$ cat config.mk
export PLATFORM = asap7
export DESIGN_NAME = serial_result_collector
export DESIGN_NICKNAME = d
export VERILOG_FILES = /design/src/rtl/alu_pkg.sv /design/src/rtl/serial_result_collector.sv
export SDC_FILE = /design/constraint.sdc
export NUM_CORES = 1
export LEC_CHECK = 0
export ABC_AREA = 1
export BUFFER_PORTS_ARGS = -buffer_cell BUFx3_ASAP7_75t_R
export CORE_ASPECT_RATIO = 1.4
export CORE_UTILIZATION = 55
export CORNER = WC
export DETAILED_ROUTE_END_ITERATION = 7
export PLACE_DENSITY = 0.8
export REMOVE_ABC_BUFFERS = 1
export SKIP_LAST_GASP = 1
export SYNTH_ARGS = -nofsm -noshare
export SYNTH_HDL_FRONTEND = slang
export SYNTH_SLANG_ARGS = --single-unit
export TNS_END_PERCENT = 100
$ cat constraint.sdc
# times in ps, capacitances in fF
create_clock -name clk_i -period 420 [get_ports clk_i]
set_input_delay 126 -clock clk_i [delete_from_list [all_inputs] [get_ports clk_i]]
set_output_delay 126 -clock clk_i [all_outputs]
set_load 2 [all_outputs]
$ cat src/rtl/alu_pkg.sv
// Shared encodings for the 1-bit ALU datapath: multiplexer opcodes and the
// result collector's FSM states.
package alu_pkg;

  localparam logic [1:0] AND_OP = 2'd0;
  localparam logic [1:0] OR_OP  = 2'd1;
  localparam logic [1:0] XOR_OP = 2'd2;
  localparam logic [1:0] ADD_OP = 2'd3;

  typedef enum logic [1:0] {
    IDLE  = 2'd0,
    SHIFT = 2'd1,
    HOLD  = 2'd2
  } collector_state_e;

endpackage

$ cat src/rtl/serial_result_collector.sv
// Samples the 1-bit ALU result LSB-first for WIDTH cycles, then holds the assembled word
// on a valid/ready handshake. Start-to-valid latency is WIDTH cycles, and the word is held until ready_i is high.
module serial_result_collector
  import alu_pkg::*;
#(
  parameter int WIDTH = 8,
  localparam int CW = $clog2(WIDTH)
) (
  input  logic             clk_i,
  input  logic             rst_ni,
  input  logic             start_i,
  input  logic [1:0]       f_i,
  input  logic             result_i,
  input  logic             ready_i,
  output logic [1:0]       f_o,
  output logic [CW-1:0]    bit_idx_o,
  output logic             carry_clr_o,
  output logic             busy_o,
  output logic             valid_o,
  output logic [WIDTH-1:0] word_o,
  output logic             zero_o
);

  localparam logic [CW-1:0] LAST_IDX = CW'(WIDTH - 1);

  collector_state_e state_q, state_d;
  logic [CW-1:0]    cnt_q, cnt_d;
  logic [WIDTH-1:0] sreg_q, sreg_d;
  logic [WIDTH-1:0] word_q, word_d;
  logic [1:0]       f_q, f_d;

  always_ff @(posedge clk_i or negedge rst_ni) begin
    if (!rst_ni) begin
      state_q <= IDLE;
      cnt_q   <= '0;
      sreg_q  <= '0;
      word_q  <= '0;
      f_q     <= '0;
    end else begin
      state_q <= state_d;
      cnt_q   <= cnt_d;
      sreg_q  <= sreg_d;
      word_q  <= word_d;
      f_q     <= f_d;
    end
  end

  always_comb begin
    state_d = state_q;
    cnt_d   = cnt_q;
    sreg_d  = sreg_q;
    word_d  = word_q;
    f_d     = f_q;
    unique case (state_q)
      IDLE: begin
        if (start_i) begin
          state_d = SHIFT;
          f_d     = f_i;
          cnt_d   = '0;
        end
      end
      SHIFT: begin
        sreg_d = {result_i, sreg_q[WIDTH-1:1]};
        // Counter is cleared on exit rather than incremented, so it never wraps.
        if (cnt_q == LAST_IDX) begin
          state_d = HOLD;
          word_d  = sreg_d;
          cnt_d   = '0;
        end else begin
          cnt_d = cnt_q + CW'(1);
        end
      end
      HOLD: begin
        if (ready_i) begin
          if (start_i) begin
            state_d = SHIFT;
            f_d     = f_i;
            cnt_d   = '0;
          end else begin
            state_d = IDLE;
          end
        end
      end
      default: state_d = IDLE;
    endcase
  end

  assign f_o         = f_q;
  assign busy_o      = (state_q == SHIFT);
  assign valid_o     = (state_q == HOLD);
  assign bit_idx_o   = busy_o ? cnt_q : '0;
  assign carry_clr_o = busy_o && (cnt_q == '0);
  assign word_o      = word_q;
  assign zero_o      = (word_q == '0);

endmodule

==> results of run 1 <==
==> through the flow <==
step                setup TNS (ps)  hold slack (ps)  setup WS, ps
floorplan                        0             83.5          4.76
global placement                 0             86.6          41.0
detailed placement               0             88.2          35.2
CTS                           -114             54.3         -29.2
global route                  -246             49.9         -46.3
finish                        -147             54.6         -30.4
==> critical path, cell delays in order (launching register included) <==
cell and delay (ps):
DFFASRHQNx1_ASAP7_75t_R 117, INVx3_ASAP7_75t_R 25, NAND2x2_ASAP7_75t_R 26, INVx6_ASAP7_75t_R 16, AND4x1_ASAP7_75t_R 41, BUFx3_ASAP7_75t_R 31
==> cell usage after synthesis <==
library cell / n / area share [%]
DFFASRHQNx1_ASAP7_75t_R: 22 / 50
INVx1_ASAP7_75t_R: 19 / 5.0
OAI21x1_ASAP7_75t_R: 13 / 9.1
NAND2x1_ASAP7_75t_R: 11 / 5.7
NOR2x1_ASAP7_75t_R: 11 / 5.7
AO21x1_ASAP7_75t_R: 9 / 4.7
NAND3x1_ASAP7_75t_R: 5 / 4.8
AND4x1_ASAP7_75t_R: 3 / 1.8
AOI21x1_ASAP7_75t_R: 3 / 2.1
BUFx4f_ASAP7_75t_R: 3 / 2.1
NOR3x1_ASAP7_75t_R: 2 / 1.9
AND2x2_ASAP7_75t_R: 1 / 0.52
AND2x4_ASAP7_75t_R: 1 / 0.87
AND3x1_ASAP7_75t_R: 1 / 0.52
BUFx12f_ASAP7_75t_R: 1 / 1.6
BUFx3_ASAP7_75t_R: 1 / 0.52
INVx3_ASAP7_75t_R: 1 / 0.44
INVx6_ASAP7_75t_R: 1 / 0.70
NAND2x2_ASAP7_75t_R: 1 / 0.87
TIEHIx1_ASAP7_75t_R: 1 / 0.26
XOR2x2_ASAP7_75t_R: 1 / 0.96
==> power by group through the flow <==
stage          combinational, mW  clock [mW]  sequential, mW
2_1_floorplan             0.0927           0          0.0975
3_3_place_gp               0.129           0          0.0994
3_5_place_dp               0.132           0           0.101
4_1_cts                    0.141      0.0193          0.0991
5_1_grt                    0.165      0.0210          0.0984
6_report                   0.158      0.0190          0.0970
==> registers in the layout, summed over array words and instances, names as in the netlist <==
register	flops
f_o	2
cnt_q	3
sreg_q	7
word_o	8
state_q	2
==> cell type report <==
type	count	area, sq um
flip-flops and latches	22	8.34
multi-input cells	62	6.81
fillers	157	6.18
repair buffers	42	3.63
well taps	46	1.34
inverters	21	1.02
tie cells	22	0.962
clock buffers	3	0.219
==> routing by layer <==
layer,global-route usage (%),routed length [um]
M7,0,0
M6,0,0
M5,2.15,7
M4,2.81,26
M3,14.5,166
M2,12.4,89
==> cells by family after synthesis <==
group,share of synthesized area (%)
AOI/OAI and AO/OA,15.9
xor gates and xnor gates,0.958
buffers and inverters,10.3
DFF,49.8
other,0.261
and+or+nand+nor,22.8
==> repair_timing <==
item | CTS | global route
gates resized for setup | 2 | 5
setup buffers | 4 | 11
pin swaps | 1 | 2
endpoints found under the setup margin | 6 | 7
hold buffers | 0 | 0
cloned | 0 | 0
==> worst paths after layout <==
path / end / slack (ps) / depth (start not counted)
worst min-delay path: f_o[1] / 55 / 1
min in group clk_i: f_o[1] / 77 / 3
worst max-delay path: carry_clr_o / -30 / 5
worst min register to register: f_o[1] / 97 / 3
worst max register to register: word_o[7] / 49 / 4
max in group asynchronous: sreg_q[4] / 333 / 1
==> run summary, run 1 <==
* run status: complete, but fails checks
* failing checks: negative setup slack
* slew margin rel.: 57.4%
* drt wl/cell: 1.33 um
* clock buffer count from CTS: 3
* first-pass GRT wire length: 464 um
* non-filler instance count after layout: 218
* final antenna-violating net count: 0
* largest net degree at the start of global routing: 23
* type of destination of the critical path: output pin
* Critical Path RT: 294 ps
* Fin. Hold Viols: 0
* part of the power in registers: 35.5%
* Peak Freq: 2220 MHz
* standard cell core area: 28.5 sq um
* Post-DP Area: 20.6 sq um
* Pins Over Slew Limit: 0
* most common library cell in the layout ignoring fill and taps: BUFx3_ASAP7_75t_R
* Port Buf Inserts: 23
* Cells after Synth: 111
* pin slew with the least headroom to its limit: 136 ps
* Non-Filler Cell Area, Final: 22.3 sq um
* Period minus WS final: 450 ps
* Util after Layout: 78.3%
* Die Span X: 6.66 um
* Pleak: 216 nW
* number of violations reported at the end of detailed-routing iteration 0: 21
* initial core utilization: 58.7%
* clock slew seen by the registers of the worst setup and hold paths: 51 ps
* Critical Path AT: 324 ps
* RSZ-0062 raised after global routing: true
* number of max-cap violations: 0
* post-synthesis to final-layout area growth: 33.4%
* Post-Route WL: 290 um
* Post-Syn Area per Cell: 0.151 sq um
* CTS sink count: 22
* proportion of power drawn by combinational gates: 57.6%
* worst min-delay path category: primary input to asynchronous set/reset pin
* Internal Pwr Total: 159 uW
* number of rows in the core area: 23
* number of DRC violations after detailed routing: 0
* overflow left after global routing: 0
* RePlAce Congestion: 0.522
* CP startpoint: state_q[0]
* HPWL Detailed: 223 um
* post-synthesis instance area: 16.7 sq um
* switching share of total power: 41.8%
* maximum clock skew at final layout: 6.82 ps
* startpoint-to-endpoint class of the critical path: flop to output pin
* largest vdd supply drop: 7060 uV
* post-DR vias/cell: 5.13
* number of global-route vias before repair: 1,066
* clock network latency to the later pin of the worst-skew pair: 68 ps
* CTS tree: built
* sum of internal, switching and leakage power: 274 uW
* Die Area: 56.8 sq um
* CP Launch Type: flop
* number of endpoints failing setup at the final stage: 6
* global-route usage over all layers: 6.55%
* P_sw: 114 uW
* maximum fanout encountered on the critical timing path: 3
* count of cell types in the netlist: 21
* number of buffers on the longest clock path: 2
* placed insts: 200
* Antenna Diode Count: 0
* share of layout cells above drive strength 1: 31.4%
* total via count in the routed design: 1,119
* H-tree lvl count: 1
* setup slack after layout: -30.4 ps
* clock network fraction of total power: 7.0%
* highest-count cells in the layout ignoring fill and taps: BUFx3_ASAP7_75t_R, DFFASRHQNx1_ASAP7_75t_R, TIEHIx1_ASAP7_75t_R
* Net count, final: 181
* post-synthesis register bit count: 22
* number of detailed-routing iterations run before antenna repair: 3
* P per Cell Area: 12,300 mW/mm^2
* y dimension of the die: 8.53 um
* period utilisation layout: 107%
* master cell of the clock root buffer: BUFx2_ASAP7_75t_R
* total I/O pin count: 24
* origin of the critical flop-to-flop path: cnt_q[0]
* sequential share of the synthesized area: 49.8%
* count of synthesis-stage warnings from yosys: 1
No activity file was read; power rests on OpenSTA's default activity.
==> run 2, diff against run 1 <==
- CAP_MARGIN: not set -> 10
- RECOVER_POWER: not set -> 50
==> run summary, run 2 (same netlist as run 1, synthesis figures left out) <==
* RSZ-0062 raised after global routing: true
* Fin. Hold Viols: 0
* clock network latency to the later pin of the worst-skew pair: 68 ps
* setup slack of the most critical reg-to-reg path: 49 ps
* number of rows in the core area: 23
* standard cell core area: 28.5 sq um
* pre-CTS setup slack: 35.2 ps
* flip-flop count of the largest register after layout: 8
* Period minus WS final: 450 ps
* RePlAce Congestion: 0.522
* number of violations reported at the end of detailed-routing iteration 0: 21
* clock slew seen by the registers of the worst setup and hold paths: 51 ps
* clock buffer count from CTS: 3
* drt wl/cell: 1.33 um
* Pins Over Slew Limit: 0
* first-pass GRT wire length: 464 um
* total via count in the routed design: 1,121
* number of DRC violations after detailed routing: 0
* Critical Path RT: 294 ps
* final antenna-violating net count: 0
* proportion of power drawn by combinational gates: 57.6%
* number of max-cap violations: 0
* global-route usage over all layers: 6.55%
* period utilisation layout: 107%
* clock network fraction of total power: 7.0%
* maximum clock skew at final layout: 6.89 ps
* run status: complete, but fails checks
* Die Area: 56.8 sq um
* CP Launch Type: flop
* number of detailed-routing iterations run before antenna repair: 3
* number of global-route vias before repair: 1,066
* y dimension of the die: 8.53 um
* pin slew with the least headroom to its limit: 146 ps
* CTS tree: built
* P per Cell Area: 12,300 mW/mm^2
* overflow left after global routing: 0
* master cell of the clock root buffer: BUFx2_ASAP7_75t_R
* Internal Pwr Total: 159 uW
* cell depth of the worst flop-to-flop path: 4
* Peak Freq: 2220 MHz
* type of destination of the critical path: output pin
* worst min-delay path category: primary input to asynchronous set/reset pin
* Port Buf Inserts: 23
* post-synthesis to final-layout area growth: 33.3%
* part of the power in registers: 35.5%
* CTS sink count: 22
* Critical Path AT: 324 ps
* number of filler cells placed in the layout: 157
* Antenna Diode Count: 0
* Post-Route WL: 289 um
* slew margin rel.: 54.4%
* initial core utilization: 58.7%
* hold_ws: 70.0 ps
* P_sw: 114 uW
* startpoint-to-endpoint class of the critical path: flop to output pin
* share of layout cells above drive strength 1: 31.4%
* switching share of total power: 41.7%
* total I/O pin count: 24
* setup slack after layout: -30.3 ps
* Post-DP Area: 20.6 sq um
* non-filler instance count after layout: 218
* H-tree lvl count: 1
* Die Span X: 6.66 um
* HPWL Detailed: 223 um
* maximum fanout encountered on the critical timing path: 3
* highest-count cells in the layout ignoring fill and taps: DFFASRHQNx1_ASAP7_75t_R, TIEHIx1_ASAP7_75t_R, BUFx3_ASAP7_75t_R
* post-DR vias/cell: 5.14
* number of endpoints failing setup at the final stage: 6
* Net count, final: 181
* failing checks: negative setup slack
* largest vdd supply drop: 7060 uV
* Non-Filler Cell Area, Final: 22.3 sq um
* origin of the critical flop-to-flop path: cnt_q[0]
* largest net degree at the start of global routing: 23
* worst flop-to-flop path endpoint: word_o[7]
* placed insts: 200
* number of buffers on the longest clock path: 2
* Pleak: 216 nW
## run 2: area by class of cell
| cell class | count | area (sq um) | share of cell area, % |
|---|---|---|---|
| Multi-Input combinational cell | 62 | 6.81 | 30.5 |
| Clock buffer | 3 | 0.219 | 0.980 |
| Timing Repair Buffer | 42 | 3.62 | 16.2 |
| Tap cell | 46 | 1.34 | 6.01 |
| Tie cell | 22 | 0.962 | 4.31 |
| Sequential cell | 22 | 8.34 | 37.4 |
| Inverter | 21 | 1.02 | 4.58 |
## run 2: layer usage
layer,wire [um],GRT usage [%]
M2,89,12.4
M3,166,14.5
M4,26,2.81
M5,7,2.15
M6,0,0
M7,0,0
## run 2: power by group through the flow
stage	clock, mW	sequential, mW	combinational, mW
5_1_grt	0.0210	0.0984	0.165
2_1_floorplan	0	0.0975	0.0927
3_5_place_dp	0	0.101	0.132
4_1_cts	0.0193	0.0991	0.141
3_3_place_gp	0	0.0994	0.129
6_report	0.0190	0.0970	0.157
## run 2: how the worst max path moves through the flow
stage / from / end / cells after the start
5_1_grt: state_q[0] / bit_idx_o[0] / 5
4_1_cts: state_q[0] / carry_clr_o / 5
6_report: state_q[0] / carry_clr_o / 5
3_5_place_dp: state_q[0] / carry_clr_o / 5
3_3_place_gp: state_q[0] / carry_clr_o / 5
2_1_floorplan: state_q[0] / carry_clr_o / 4
## run 2: through the flow
step / power [mW] / utilization, % / setup TNS, ps
6_report: 0.274 / 78.3 / -146
3_5_place_dp: 0.232 / 72.3 / 0
2_1_floorplan: 0.190 / - / 0
3_3_place_gp: 0.228 / 72.3 / 0
4_1_cts: 0.260 / 74.8 / -114
5_1_grt: 0.285 / 78.3 / -246
## run 2: critical path: stages (launching register included)
cell and delay (ps):
DFFASRHQNx1_ASAP7_75t_R 116, INVx3_ASAP7_75t_R 25, NAND2x2_ASAP7_75t_R 26, INVx6_ASAP7_75t_R 16
AND4x1_ASAP7_75t_R 41, BUFx3_ASAP7_75t_R 31
## run 2: timing repair
action / CTS / global route
setup endpoints to repair: 6 / 7
gates resized for setup: 2 / 5
hold buffers: 0 / 0
setup buffers: 4 / 11
pin swaps: 1 / 2
gates cloned: 0 / 0
endpoints found under the hold margin: 0 / 0
==> run 3, diff against run 2 <==
- SKIP_LAST_GASP: 1 -> not set
==> run summary, run 3 (same netlist as run 1, synthesis figures left out) <==
* CP Launch Type: flop
* Peak Freq: 2220 MHz
* Pleak: 217 nW
* total negative slack: -145 ps
* startpoint-to-endpoint class of the critical path: flop to output pin
* post-DR vias/cell: 5.12
* total via count in the routed design: 1,116
* flip-flop count of the largest register after layout: 8
* Antenna Diode Count: 0
* Post-Route WL: 289 um
* drt wl/cell: 1.33 um
* cell depth of the worst flop-to-flop path: 4
* number of endpoints failing setup at the final stage: 6
* Critical Path AT: 324 ps
* master cell of the clock root buffer: BUFx2_ASAP7_75t_R
* WL M4: 26 um
* worst flop-to-flop path endpoint: word_o[7]
* number of filler cells placed in the layout: 158
* HPWL Detailed: 223 um
* Die Span X: 6.66 um
* y dimension of the die: 8.53 um
* maximum fanout encountered on the critical timing path: 3
* clock buffer count from CTS: 3
* number of DRC violations after detailed routing: 0
* run status: complete, but fails checks
* number of detailed-routing iterations run before antenna repair: 3
* Net count, final: 181
* number of rows in the core area: 23
* number of buffers on the longest clock path: 2
* Fin. Hold Viols: 0
* slew margin rel.: 54.3%
* overflow left after global routing: 0
* P per Cell Area: 12,300 mW/mm^2
* share of layout cells above drive strength 1: 31.4%
* Die Area: 56.8 sq um
* post-cts hold buffer count: 0
* sum of routed wire segments on M2: 88 um
* Util after Layout: 78.5%
* H-tree lvl count: 1
* largest vdd supply drop: 7110 uV
* area occupied by multi-input gates: 6.81 sq um
* standard cell core area: 28.5 sq um
* setup slack after layout: -30.3 ps
* CTS tree: built
* worst min-delay path category: primary input to asynchronous set/reset pin
* highest-count cells in the layout ignoring fill and taps: DFFASRHQNx1_ASAP7_75t_R, TIEHIx1_ASAP7_75t_R, BUFx3_ASAP7_75t_R
* failing checks: negative setup slack
* initial core utilization: 58.7%
* number of violations reported at the end of detailed-routing iteration 0: 21
* period utilisation layout: 107%
* pin slew with the least headroom to its limit: 146 ps
* total I/O pin count: 24
* type of destination of the critical path: output pin
* origin of the critical flop-to-flop path: cnt_q[0]
* RePlAce Congestion: 0.522
* number of global-route vias before repair: 1,066
* final antenna-violating net count: 0
* global-route usage over all layers: 6.55%
* largest net degree at the start of global routing: 23
* Critical Path RT: 294 ps
* RSZ-0062 raised after global routing: true
* Pins Over Slew Limit: 0
* Period minus WS final: 450 ps
* clock slew seen by the registers of the worst setup and hold paths: 55 ps
* first-pass GRT wire length: 464 um
* number of max-cap violations: 0
* sequential cell area: 8.34 sq um
* Port Buf Inserts: 23
* CTS sink count: 22
* setup slack of the most critical reg-to-reg path: 47 ps
* maximum clock skew at final layout: 7.34 ps
* post-synthesis to final-layout area growth: 33.6%
* clock network latency to the later pin of the worst-skew pair: 69 ps
* M3 routed WL: 166 um
==> run 3: per-layer routing <==
layer,track usage [%],share of wire (%)
M6,0,0
M3,14.5,57
M4,2.81,9.0
M2,12.4,30
M5,2.15,2.4
M7,0,0
==> run 3: worst max-delay path by stage <==
stage	from	endpoint	slack [ps]
after global routing	state_q[0]	carry_clr_o	-46
after floorplan	state_q[0]	carry_clr_o	5
after global placement	state_q[0]	carry_clr_o	41
after CTS	state_q[0]	carry_clr_o	-29
final	state_q[0]	carry_clr_o	-30
after detailed placement	state_q[0]	carry_clr_o	35
==> run 3: cell type report <==
type,instances,area share (%)
Sequential cell,22,37.3
Multi-Input combinational cell,62,30.4
Timing Repair Buffer,42,16.4
Tap cell,46,6.00
Inverter,21,4.56
Tie cell,22,4.30
Clock buffer,3,0.978
==> run 3: repair_timing <==
| action | in CTS | in global routing |
|---|---|---|
| cloned | 0 | 0 |
| endpoints found under the setup margin | 6 | 7 |
| gates resized for setup | 2 | 6 |
| pin swaps | 1 | 2 |
| setup buffers | 4 | 11 |
==> run 3: power by group <==
group | internal, mW | switching [mW] | total, mW | leakage [nW]
registers | 0.0766 | 0.0204 | 0.0970 | 48.9
logic | 0.0780 | 0.0809 | 0.159 | 166
clock network | 0.00580 | 0.0134 | 0.0192 | 2.83
total | 0.160 | 0.115 | 0.275 | 217
==> run 3: through the flow <==
stage	hold slack (ps)	setup slack (ps)	total power, mW	area, sq um	cells
2_1_floorplan	83.5	4.76	0.190	17.0	127
3_3_place_gp	86.6	41.0	0.228	20.6	200
3_5_place_dp	88.2	35.2	0.232	20.6	200
4_1_cts	54.3	-29.2	0.260	21.3	207
5_1_grt	66.8	-46.1	0.286	22.4	218
6_report	69.2	-30.3	0.275	22.4	218
==> run 3: critical path, stage by stage (launching register included) <==
cell                     delay (ps)
DFFASRHQNx1_ASAP7_75t_R         116
INVx3_ASAP7_75t_R                25
NAND2x2_ASAP7_75t_R              26
INVx6_ASAP7_75t_R                16
AND4x1_ASAP7_75t_R               42
BUFx3_ASAP7_75t_R                31
